## src/rtl/bip_pkg.sv

```systemverilog
// Shared constants for the BIP sequencer: opcodes, accumulator/ALU source
// encodings and the control FSM state type.
package bip_pkg;

   // Instruction set; any opcode above OP_BR is undefined and runs as a NOP
   localparam int unsigned OP_HLT  = 0;
   localparam int unsigned OP_STO  = 1;
   localparam int unsigned OP_LD   = 2;
   localparam int unsigned OP_LDI  = 3;
   localparam int unsigned OP_ADD  = 4;
   localparam int unsigned OP_ADDI = 5;
   localparam int unsigned OP_SUB  = 6;
   localparam int unsigned OP_SUBI = 7;
   localparam int unsigned OP_BEQ  = 8;
   localparam int unsigned OP_BNE  = 9;
   localparam int unsigned OP_BR   = 10;

   // Accumulator source select
   localparam logic [1:0] SEL_A_MEM = 2'b00;
   localparam logic [1:0] SEL_A_IMM = 2'b01;
   localparam logic [1:0] SEL_A_ALU = 2'b10;

   // ALU B operand source select
   localparam logic SEL_B_MEM = 1'b0;
   localparam logic SEL_B_IMM = 1'b1;

   // Control FSM states
   typedef enum logic [1:0] {
      ST_IDLE  = 2'd0,
      ST_FETCH = 2'd1,
      ST_EXEC  = 2'd2,
      ST_HALT  = 2'd3
   } state_t;

endpackage

```

## src/rtl/bip_branch_pc.sv

```systemverilog
// Program counter with its increment / relative-branch adder. The offset is
// sign-extended and all arithmetic wraps at the PC width.
module bip_branch_pc #(
   parameter int PC_CANT_BITS = 11,
   parameter int OFFSET_BITS  = 11
) (
   input  logic                    i_clock,
   input  logic                    i_soft_reset,
   input  logic                    wrPC,
   input  logic                    branch,
   input  logic [OFFSET_BITS-1:0]  offset,
   output logic [PC_CANT_BITS-1:0] pc
);

   // Wide enough to hold both the PC and the offset so sign extension is exact
   localparam int EXT_BITS = (OFFSET_BITS > PC_CANT_BITS) ? OFFSET_BITS : PC_CANT_BITS;

   logic [EXT_BITS-1:0]     offset_ext;
   logic [PC_CANT_BITS-1:0] pc_inc;
   logic [PC_CANT_BITS-1:0] pc_target;

   assign offset_ext = EXT_BITS'($signed(offset));
   assign pc_inc     = pc + PC_CANT_BITS'(1);
   assign pc_target  = pc_inc + offset_ext[PC_CANT_BITS-1:0];

   // PC advances only when the sequencer retires an instruction
   always_ff @(posedge i_clock or posedge i_soft_reset) begin
      if (i_soft_reset) begin
         pc <= '0;
      end else if (wrPC) begin
         pc <= branch ? pc_target : pc_inc;
      end
   end

endmodule

```

## src/rtl/bip_seq_control.sv

```systemverilog
// BIP control unit: fetches one instruction word per handshake, decodes it
// for a single EXEC cycle and steers the PC, then refetches or halts.
module bip_seq_control #(
   parameter int PC_CANT_BITS   = 11,
   parameter int OPCODE_LENGTH  = 5,
   parameter int OPERAND_LENGTH = 11
) (
   input  logic                                  i_clock,
   input  logic                                  i_soft_reset,
   input  logic                                  i_start,
   input  logic [OPCODE_LENGTH+OPERAND_LENGTH-1:0] i_instr,
   input  logic                                  i_imem_ack,
   input  logic                                  i_acc_zero,
   output logic [PC_CANT_BITS-1:0]               o_addr_mem,
   output logic                                  o_imem_req,
   output logic [OPERAND_LENGTH-1:0]             o_operand,
   output logic [1:0]                            o_selA,
   output logic                                  o_selB,
   output logic                                  o_wrAcc,
   output logic                                  o_wr_rd_mem,
   output logic [OPCODE_LENGTH-1:0]              o_opCode,
   output logic                                  o_busy,
   output logic                                  o_halted,
   output logic                                  o_illegal
);

   import bip_pkg::*;

   localparam int INSTR_W = OPCODE_LENGTH + OPERAND_LENGTH;

   state_t                    state;
   state_t                    state_next;
   logic [INSTR_W-1:0]        instr_q;
   logic [OPCODE_LENGTH-1:0]  opcode;
   logic [OPERAND_LENGTH-1:0] operand;
   logic                      in_exec;
   logic                      is_halt;
   logic                      branch_taken;
   logic                      wr_pc;

   assign opcode    = instr_q[INSTR_W-1 -: OPCODE_LENGTH];
   assign operand   = instr_q[OPERAND_LENGTH-1:0];
   assign in_exec   = (state == ST_EXEC);
   assign is_halt   = (opcode == OPCODE_LENGTH'(OP_HLT));
   assign wr_pc     = in_exec && !is_halt;
   assign o_operand = operand;

   // HLT leaves the PC pointing at itself, everything else retires the PC
   bip_branch_pc #(
      .PC_CANT_BITS (PC_CANT_BITS),
      .OFFSET_BITS  (OPERAND_LENGTH)
   ) u_pc (
      .i_clock      (i_clock),
      .i_soft_reset (i_soft_reset),
      .wrPC         (wr_pc),
      .branch       (branch_taken),
      .offset       (operand),
      .pc           (o_addr_mem)
   );

   // State register
   always_ff @(posedge i_clock or posedge i_soft_reset) begin
      if (i_soft_reset) begin
         state <= ST_IDLE;
      end else begin
         state <= state_next;
      end
   end

   // Capture the instruction word only on an acknowledged fetch
   always_ff @(posedge i_clock or posedge i_soft_reset) begin
      if (i_soft_reset) begin
         instr_q <= '0;
      end else if (state == ST_FETCH && i_imem_ack) begin
         instr_q <= i_instr;
      end
   end

   // Next-state logic; HALT is only left through reset
   always_comb begin
      state_next = state;
      case (state)
         ST_IDLE:  if (i_start) state_next = ST_FETCH;
         ST_FETCH: if (i_imem_ack) state_next = ST_EXEC;
         ST_EXEC:  state_next = is_halt ? ST_HALT : ST_FETCH;
         ST_HALT:  state_next = ST_HALT;
         default:  state_next = ST_IDLE;
      endcase
   end

   // Branch decision, using the zero flag as seen during EXEC
   always_comb begin
      branch_taken = 1'b0;
      case (opcode)
         OPCODE_LENGTH'(OP_BR):  branch_taken = 1'b1;
         OPCODE_LENGTH'(OP_BEQ): branch_taken = i_acc_zero;
         OPCODE_LENGTH'(OP_BNE): branch_taken = !i_acc_zero;
         default:                branch_taken = 1'b0;
      endcase
   end

   // Output decode: status flags per state, datapath controls only in EXEC
   always_comb begin
      o_imem_req  = (state == ST_FETCH);
      o_busy      = (state == ST_FETCH) || in_exec;
      o_halted    = (state == ST_HALT);
      o_selA      = SEL_A_MEM;
      o_selB      = SEL_B_MEM;
      o_wrAcc     = 1'b0;
      o_wr_rd_mem = 1'b0;
      o_illegal   = 1'b0;
      o_opCode    = '0;
      if (in_exec) begin
         o_opCode = opcode;
         case (opcode)
            OPCODE_LENGTH'(OP_HLT): ;
            OPCODE_LENGTH'(OP_STO): o_wr_rd_mem = 1'b1;
            OPCODE_LENGTH'(OP_LD): begin
               o_selA  = SEL_A_MEM;
               o_wrAcc = 1'b1;
            end
            OPCODE_LENGTH'(OP_LDI): begin
               o_selA  = SEL_A_IMM;
               o_wrAcc = 1'b1;
            end
            OPCODE_LENGTH'(OP_ADD), OPCODE_LENGTH'(OP_SUB): begin
               o_selA  = SEL_A_ALU;
               o_selB  = SEL_B_MEM;
               o_wrAcc = 1'b1;
            end
            OPCODE_LENGTH'(OP_ADDI), OPCODE_LENGTH'(OP_SUBI): begin
               o_selA  = SEL_A_ALU;
               o_selB  = SEL_B_IMM;
               o_wrAcc = 1'b1;
            end
            OPCODE_LENGTH'(OP_BEQ), OPCODE_LENGTH'(OP_BNE), OPCODE_LENGTH'(OP_BR): ;
            default: o_illegal = 1'b1;
         endcase
      end
   end

endmodule

```

## config.mk

```make
export PLATFORM = asap7
export DESIGN_NAME = bip_seq_control
export DESIGN_NICKNAME = d
export VERILOG_FILES = /design/src/rtl/bip_pkg.sv /design/src/rtl/bip_branch_pc.sv /design/src/rtl/bip_seq_control.sv
export SDC_FILE = /design/constraint.sdc
export NUM_CORES = 1
export LEC_CHECK = 0
export BUFFER_PORTS_ARGS = -buffer_cell BUFx2_ASAP7_75t_R
export CORE_MARGIN = 2
export CORE_UTILIZATION = 40
export CORNER = BC
export CTS_CLUSTER_DIAMETER = 8
export DETAILED_ROUTE_END_ITERATION = 8
export HOLD_SLACK_MARGIN = 8.0
export SKIP_CTS_REPAIR_TIMING = 1
export SKIP_LAST_GASP = 1
export SLEW_MARGIN = 10
export SYNTH_ARGS = -nofsm -noshare
export SYNTH_HDL_FRONTEND = slang
export SYNTH_SLANG_ARGS = --single-unit
```

## constraint.sdc

```tcl
# times in ps, capacitances in fF
create_clock -name i_clock -period 350 [get_ports i_clock]
set_clock_uncertainty 5 [all_clocks]
set_input_delay 70 -clock i_clock [delete_from_list [all_inputs] [get_ports i_clock]]
set_output_delay 70 -clock i_clock [all_outputs]
set_load 3 [all_outputs]
```

==> results_dict.tcl, run 1 <==
set metrics [dict create \
    status "complete, no violations" \
    die_y_microns 13.5 \
    synthesis.instances 286 \
    final_hold_viol_count 0 \
    critPathLaunchType "register" \
    max_freq_ghz 3.03 \
    synth.most_common_cell "INVx1" \
    fin_setup_tns_ps 0 \
    synthToLayoutAreaGrowth_pct 17.2 \
    fin_nets 377 \
    place.gp.congestion 0.584 \
    netlist_area_sq_um 36.4 \
    port_buffers 56 \
    peakVddDrop_mv 5.38 \
    arrival_ps 350 \
    clk_path_buf_depth 2 \
    yosys.area_share.xor_xnor_pct 10.2 \
    drive_gt1_share_pct 42.3 \
    ff2ff_setup_slack_ps 20 \
    drc_errors 0 \
    synthTopCellsByCount "INVx1 (34), DFFASRHQNx1 (29), NAND2x1 (29), OA21x2 (29), BUFx2 (25)" \
    grt_pass1_wl_microns 1220 \
    cap_violations 0 \
    hold_start "i_instr[11]" \
    dpl_worst_slack_ps 26.0 \
    dpl.hpwl_microns 603 \
    first_global_vias 2474 \
    dieArea_sq_um 183 \
    worst_pin_slew_ps 187 \
    diodes 0 \
    avgSynthCellArea_sq_um 0.127 \
    cp-end-kind "register" \
    numCtsBuffers 5 \
    setup_viol 0 \
    synth_fa_ha_area_share_pct 1.84 \
    instances_no_fill 423 \
    relSlewSlack_pct 41.5 \
    critPathRequiredTime_ps 370 \
    m2_length_microns 297 \
    h-tree-depth 2 \
    multiInputGateArea_sq_um 21.7 \
    clockRootBuffer "BUFx2" \
    synth_compound_area_share_pct 22.0 \
    synth_area_leaders "DFFASRHQNx1 (30%), XNOR2x2 (8.4%), OA21x2 (8.1%)" \
    worstHoldPathCells 2 \
    top_layer_used "M5" \
    seq_area_frac_synth_pct 30.2 \
    utilization_pct 49.2 \
    worstRegToRegCells 12 \
    clk_pin_slew_ps 25 \
    vias 2664 \
    crit_fanout 7 \
    final.period_utilization_pct 94.3 \
    synthFlopType "DFFASRHQNx1" \
    grt_start_max_net_pins 30 \
    holdPathEnd "instr_q[11]$_DFFE_PP0P_" \
    drt-pass1-iter-count 4 \
    grt.overflow.total 0 \
    p_per_area_nw_per_um2 27300 \
    drt-initial-drc-count 90 \
    fin_hold_ws_ps 37.6 \
    final_max_slew_viol_count 0 \
    synth_comb_area_leader "simple AND/OR/NAND/NOR gates" \
    fp-row-count 34 \
    leakagePower_nw 24.1 \
    ios 57 \
    synth-seq-cells 29 \
    core_area_sq_um 86.8 \
    seqCellArea_sq_um 11.0 \
    yosys_warnings 1 \
    clock_latency_ps 39 \
    initial_core_util_pct 42.0 \
    post-route-min-period_ps 330 \
    finalWirelength_microns 770 \
    routed-wl-m3_microns 343 \
    nFillCells 511 \
    dp.cells 415 \
    dr_wl_m4_microns 100 \
    routedWlPerCell_microns 1.82 \
    r2r-end "u_pc.pc[9]$_DFFE_PP0P_" \
    rsz0062_at_grt "false" \
    path_class "reg2reg" \
    yosys.area_share.simple_pct 25.6 \
    cts_sinks 29 \
    r2r-start "u_pc.pc[1]$_DFFE_PP0P_" \
    groute.usage.overall_pct 5.15 \
    hp-class "in2reg" \
    vias_per_cell 6.30 \
    setup_ws_ps 20.1 \
    synth_top_area_share_pct 30.2 \
    cts_tree "built" \
    synth_cell_type_count 42 \
    ant_nets 0 \
    fp.dieW_microns 13.5 \
    yosysTopAreaCell "DFFASRHQNx1" \
    synthArstFlopShare_pct 100 \
]
-- kinds of logic after synthesis --
group / Yosys count
other: 1
and+or+nand+nor: 99
AOI/OAI and AO/OA: 68
DFF: 29
xor gates and xnor gates: 23
adders and majority gates: 4
buffers and inverters: 62
-- layout make-up --
type	count	share of cell area (%)
repair buffers	61	10.6
clock buffers	6	1.26
multi-input cells	194	50.9
inverters	34	3.49
flip-flops and latches	29	25.8
clock inverters	2	0.376
tie cells	29	2.97
well taps	68	4.65
-- registers in the layout (all words and copies together), names as in the netlist --
signal and count:
u_pc.pc 11, instr_q 16, state 2
-- where the power goes --
group          switching [mW]  internal, mW
registers               0.106         0.210
logic                   0.358         0.404
clock network          0.0508        0.0354
-- how the worst max path moves through the flow --
stage                                 startpoint                      to  cells past startpoint
final                     u_pc.pc[1]$_DFFE_PP0P_  u_pc.pc[9]$_DFFE_PP0P_                     12
after global routing      u_pc.pc[0]$_DFFE_PP0P_  u_pc.pc[9]$_DFFE_PP0P_                     12
after CTS                 u_pc.pc[1]$_DFFE_PP0P_  u_pc.pc[9]$_DFFE_PP0P_                     12
after detailed placement  u_pc.pc[1]$_DFFE_PP0P_  u_pc.pc[9]$_DFFE_PP0P_                     12
after global placement    u_pc.pc[1]$_DFFE_PP0P_  u_pc.pc[8]$_DFFE_PP0P_                     11
after floorplan           u_pc.pc[0]$_DFFE_PP0P_  u_pc.pc[7]$_DFFE_PP0P_                     11
-- worst max-delay path: stages (launching register included) --
cell and delay (ps):
DFFASRHQNx1 50, BUFx3 22, OR3x1 31, NAND2x1 16
INVx1 14, FAx1 30, OA33x2 27, AO222x2 25
AOI221x1 17, OR4x1 32, AOI211x1 11, AO21x1 17
XNOR2x1 16
-- cell usage in the layout, fill, tap and decap left out, types with 5 or more instances in the layout --
| cell type | count |
|---|---|
| BUFx2 | 61 |
| INVx1 | 34 |
| NAND2x1 | 29 |
| OA21x2 | 29 |
| DFFASRHQNx1 | 29 |
| TIEHIx1 | 29 |
| XNOR2x2 | 19 |
| NOR2x1 | 15 |
| AND3x1 | 12 |
| AO21x1 | 10 |
| OR3x1 | 9 |
| AND2x2 | 9 |
| OR2x2 | 8 |
| OR4x1 | 5 |
| OA211x2 | 5 |
| AOI21x1 | 5 |
| BUFx3 | 5 |
-- stage by stage --
stage | power (mW) | cell area [sq um]
floorplan | 1.01 | 37.6
global placement | 1.08 | 42.0
detailed placement | 1.09 | 42.0
CTS | 1.17 | 42.7
global route | 1.21 | 42.7
finish | 1.16 | 42.7
-- per-layer routing --
layer | GRT usage, % | vias to the layer above
M6 | 0 | 0
M5 | 1.52 | 0
M2 | 11.0 | 1420
M1 | - | 1052
M3 | 9.32 | 158
M4 | 3.54 | 34
M7 | 0 | -
(Power assumes the default switching activity.)
==> run 2, diff against run 1 <==
--- a/config.mk
+++ b/config.mk
@@ -12,6 +12,7 @@
 export CTS_CLUSTER_DIAMETER = 8
 export DETAILED_ROUTE_END_ITERATION = 8
 export HOLD_SLACK_MARGIN = 8.0
+export RECOVER_POWER = 100
 export SKIP_CTS_REPAIR_TIMING = 1
 export SKIP_LAST_GASP = 1
 export SLEW_MARGIN = 10
==> results_dict.tcl, run 2 (synthesis results as in run 1) <==
set metrics [dict create \
    fp.dieW_microns 13.5 \
    worstRegToRegCells 12 \
    final_hold_viol_count 0 \
    dr_wl_m4_microns 97 \
    critPathRequiredTime_ps 370 \
    relSlewSlack_pct 41.5 \
    core_area_sq_um 86.8 \
    placed_area_sq_um 42.0 \
    grt_pass1_wl_microns 1220 \
    critPathLaunchType "register" \
    clk_path_buf_depth 2 \
    p_int_mw 0.647 \
    synthToLayoutAreaGrowth_pct 17.0 \
    cap_violations 0 \
    cts_sinks 29 \
    finalWirelength_microns 771 \
    utilization_pct 49.1 \
    drc_errors 0 \
    cp-end-kind "register" \
    arrival_ps 354 \
    drt-initial-drc-count 83 \
    clockPowerShare_pct 7.4 \
    fp-row-count 34 \
    ios 57 \
    worst_pin_slew_ps 187 \
    max_freq_ghz 3.00 \
    p_per_area_nw_per_um2 27300 \
    r2r-end "u_pc.pc[9]$_DFFE_PP0P_" \
    top_register "instr_q" \
    fin_setup_tns_ps 0 \
    swShare_pct 44.3 \
    top_regs "instr_q x16, u_pc.pc x11, state x2" \
    routedWlPerCell_microns 1.82 \
    fin_nets 377 \
    final_area_sq_um 42.6 \
    hold_start "i_instr[11]" \
    leakagePower_nw 24.0 \
    crit_path_end "u_pc.pc[9]$_DFFE_PP0P_" \
    cp-startpoint "u_pc.pc[1]$_DFFE_PP0P_" \
    groute.usage.overall_pct 5.15 \
    seqPwrFrac_pct 27.2 \
    crit_fanout 7 \
    status "complete, no violations" \
    path_class "reg2reg" \
    final_max_slew_viol_count 0 \
    nFillCells 510 \
    mostFrequentLayoutCells "BUFx2 (65), INVx1 (34)" \
    clockRootBuffer "BUFx2" \
    ff2ff_setup_slack_ps 16 \
    routed-wl-m3_microns 343 \
    first_global_vias 2474 \
    initial_core_util_pct 42.0 \
    hp-class "in2reg" \
    switching_power_mw 0.514 \
    dpl.hpwl_microns 603 \
    vias 2672 \
    largest_register_ffs 16 \
    clock_latency_ps 39 \
    drt-pass1-iter-count 4 \
    cts_tree "built" \
    grt_start_max_net_pins 30 \
    clk_pin_slew_ps 25 \
    pwr-share-comb_pct 65.4 \
    die_y_microns 13.5 \
    diodes 0 \
    vias_per_cell 6.32 \
    final.period_utilization_pct 95.3 \
    r2r-start "u_pc.pc[1]$_DFFE_PP0P_" \
    layout_commonest_cell "BUFx2" \
    place.gp.congestion 0.584 \
    setup_viol 0 \
    dieArea_sq_um 183 \
    peakVddDrop_mv 5.38 \
    rsz0062_at_grt "false" \
    grt.overflow.total 0 \
    numCtsBuffers 5 \
    ant_nets 0 \
    drive_gt1_share_pct 42.3 \
    port_buffers 56 \
    post-route-min-period_ps 334 \
    m2_length_microns 301 \
    h-tree-depth 2 \
]
run 2: changes by cell type in the layout (fill, tap and decap cells not counted):
cell / change
BUFx3: -4
BUFx2: +4
run 2: power groups by stage:
stage	logic [mW]	registers [mW]	clock network, mW
floorplan	0.749	0.266	0
CTS	0.766	0.317	0.0884
finish	0.759	0.315	0.0864
global route	0.794	0.323	0.0914
global placement	0.760	0.321	0
detailed placement	0.764	0.321	0
run 2: area by class of cell:
| cell class | count | area, sq um | area share [%] |
|---|---|---|---|
| clock inverter | 2 | 0.160 | 0.376 |
| multi-input combinational | 194 | 21.7 | 51.0 |
| clock buffer | 6 | 0.539 | 1.27 |
| timing repair buffer | 61 | 4.46 | 10.5 |
| tap | 68 | 1.98 | 4.65 |
| inverter | 34 | 1.49 | 3.49 |
| sequential | 29 | 11.0 | 25.8 |
| tie | 29 | 1.27 | 2.98 |
run 2: worst max-delay path: stages (launching register included):
cell	delay, ps
DFFASRHQNx1	50
BUFx2	25
OR3x1	32
NAND2x1	16
INVx1	14
FAx1	30
OA33x2	27
AO222x2	25
AOI221x1	17
OR4x1	32
AOI211x1	11
AO21x1	17
XNOR2x1	16
run 2: per-layer routing:
layer / track usage [%] / part of all wire [%]
M6: 0 / 0
M5: 1.52 / 3.6
M4: 3.54 / 13
M7: 0 / 0
M3: 9.32 / 44
M2: 11.0 / 39
run 2: worst min path at each step:
| stage | cells after the start | endpoint | slack [ps] |
|---|---|---|---|
| floorplan | 1 | u_pc.pc[9]$_DFFE_PP0P_ | 42 |
| global placement | 2 | instr_q[0]$_DFFE_PP0P_ | 43 |
| detailed placement | 2 | instr_q[0]$_DFFE_PP0P_ | 43 |
| CTS | 2 | instr_q[0]$_DFFE_PP0P_ | 37 |
| global route | 2 | instr_q[5]$_DFFE_PP0P_ | 36 |
| finish | 2 | instr_q[11]$_DFFE_PP0P_ | 38 |
run 2: through the flow:
stage	total power [mW]	cells	hold slack [ps]	worst slack, ps
after floorplan	1.01	314	41.6	29.9
after global placement	1.08	415	43.1	31.0
after detailed placement	1.09	415	43.1	26.0
after CTS	1.17	423	36.7	20.7
after global routing	1.21	423	35.6	4.51
final	1.16	423	37.6	16.4
==> run 3, diff against run 2 <==
--- a/config.mk
+++ b/config.mk
@@ -7,7 +7,7 @@
 export LEC_CHECK = 0
 export BUFFER_PORTS_ARGS = -buffer_cell BUFx2_ASAP7_75t_R
 export CORE_MARGIN = 2
-export CORE_UTILIZATION = 40
+export CORE_UTILIZATION = 41
 export CORNER = BC
 export CTS_CLUSTER_DIAMETER = 8
 export DETAILED_ROUTE_END_ITERATION = 8
==> results_dict.tcl, run 3 (synthesis results as in run 1) <==
set metrics [dict create \
    drt-initial-drc-count 51 \
    critPathLaunchType "register" \
    first_global_vias 2525 \
    path_class "reg2reg" \
    core_area_sq_um 85.8 \
    m2_length_microns 302 \
    drc_errors 0 \
    vias 2661 \
    grt_start_max_net_pins 30 \
    ant_nets 0 \
    initial_core_util_pct 42.5 \
    dr_wl_m4_microns 100 \
    h-tree-depth 2 \
    port_buffers 56 \
    p_per_area_nw_per_um2 27300 \
    final.period_utilization_pct 95.0 \
    leakagePower_nw 23.9 \
    groute.usage.overall_pct 5.27 \
    fin_setup_tns_ps 0 \
    finalWirelength_microns 780 \
    cp-end-kind "register" \
    routedWlPerCell_microns 1.84 \
    max_freq_ghz 3.01 \
    arrival_ps 351 \
    crit_fanout 7 \
    fp.dieW_microns 13.4 \
    rsz0062_at_grt "false" \
    routed-wl-m3_microns 348 \
    cts_sinks 29 \
    cap_violations 0 \
    setup_viol 0 \
    fin_nets 377 \
    final_hold_viol_count 0 \
    top_register "instr_q" \
    total_power_mw 1.16 \
    cts_tree "built" \
    synthToLayoutAreaGrowth_pct 16.9 \
    diodes 0 \
    drt-pass1-iter-count 4 \
    drive_gt1_share_pct 42.0 \
    numCtsBuffers 5 \
    grt_pass1_wl_microns 1240 \
    critPathRequiredTime_ps 368 \
    clk_path_buf_depth 2 \
    peakVddDrop_mv 5.44 \
    largest_register_ffs 16 \
    clock_latency_ps 37 \
    vias_per_cell 6.29 \
    layout_commonest_cell "BUFx2" \
    status "complete, no violations" \
    dieArea_sq_um 180 \
    top_regs "instr_q x16, u_pc.pc x11, state x2" \
    post-route-min-period_ps 332 \
    mostFrequentLayoutCells "BUFx2 (66), INVx1 (34)" \
    hp-class "in2reg" \
    grt.overflow.total 0 \
    worst_pin_slew_ps 182 \
    dpl.hpwl_microns 606 \
    nFillCells 507 \
    die_y_microns 13.4 \
    relSlewSlack_pct 43.0 \
    fp-row-count 34 \
    place.gp.congestion 0.584 \
    final_max_slew_viol_count 0 \
    clockRootBuffer "BUFx2" \
    clk_pin_slew_ps 22 \
    ios 57 \
]
[run 3: layout make-up]
| type | count | area, sq um | area share, % |
|---|---|---|---|
| Tie cell | 29 | 1.27 | 2.98 |
| Tap cell | 68 | 1.98 | 4.66 |
| Clock buffer | 7 | 0.612 | 1.44 |
| Multi-Input combinational cell | 194 | 21.7 | 51.0 |
| Timing Repair Buffer | 61 | 4.46 | 10.5 |
| Clock inverter | 1 | 0.0729 | 0.171 |
| Sequential cell | 29 | 11.0 | 25.8 |
| Inverter | 34 | 1.49 | 3.49 |
[run 3: final timing paths]
| kind | startpoint | to | slack, ps | depth (start not counted) |
|---|---|---|---|---|
| hold / removal | i_instr[11] | instr_q[11]$_DFFE_PP0P_ | 40 | 2 |
| setup / recovery | u_pc.pc[1]$_DFFE_PP0P_ | u_pc.pc[9]$_DFFE_PP0P_ | 18 | 12 |
| hold reg to reg | u_pc.pc[9]$_DFFE_PP0P_ | u_pc.pc[9]$_DFFE_PP0P_ | 44 | 1 |
| min in group asynchronous | i_soft_reset | u_pc.pc[1]$_DFFE_PP0P_ | 72 | 2 |
| max in group asynchronous | i_soft_reset | u_pc.pc[10]$_DFFE_PP0P_ | 240 | 2 |
| setup reg to reg | u_pc.pc[1]$_DFFE_PP0P_ | u_pc.pc[9]$_DFFE_PP0P_ | 18 | 12 |
[run 3: per-stage QoR]
step | instances | hold slack (ps) | utilization, % | worst slack, ps | area (sq um)
floorplan | 314 | 41.6 | - | 29.9 | 37.6
global placement | 415 | 43.1 | 48.9 | 30.8 | 42.0
detailed placement | 415 | 43.7 | 48.9 | 26.4 | 42.0
CTS | 423 | 38.2 | 49.7 | 22.0 | 42.6
global route | 423 | 36.8 | 49.6 | 5.47 | 42.6
finish | 423 | 39.6 | 49.6 | 17.5 | 42.6
[run 3: per-layer routing]
metal	GRT usage [%]	vias up	part of all wire, %
M1	-	1050	-
M2	10.6	1439	39
M3	10.1	142	45
M4	3.62	30	13
M5	1.64	0	3.7
M6	0	0	0
M7	0	-	0
[run 3: critical path, cell delays in order (launching register included)]
cell	delay, ps
DFFASRHQNx1	49
BUFx2	25
OR3x1	32
NAND2x1	15
INVx1	15
FAx1	29
OA33x2	27
AO222x2	25
AOI221x1	17
OR4x1	32
AOI211x1	11
AO21x1	17
XNOR2x1	16
[run 3: power breakdown]
group	internal, mW	total [mW]	switching (mW)
sequential	0.210	0.317	0.107
combinational	0.401	0.762	0.360
clock	0.0371	0.0833	0.0462
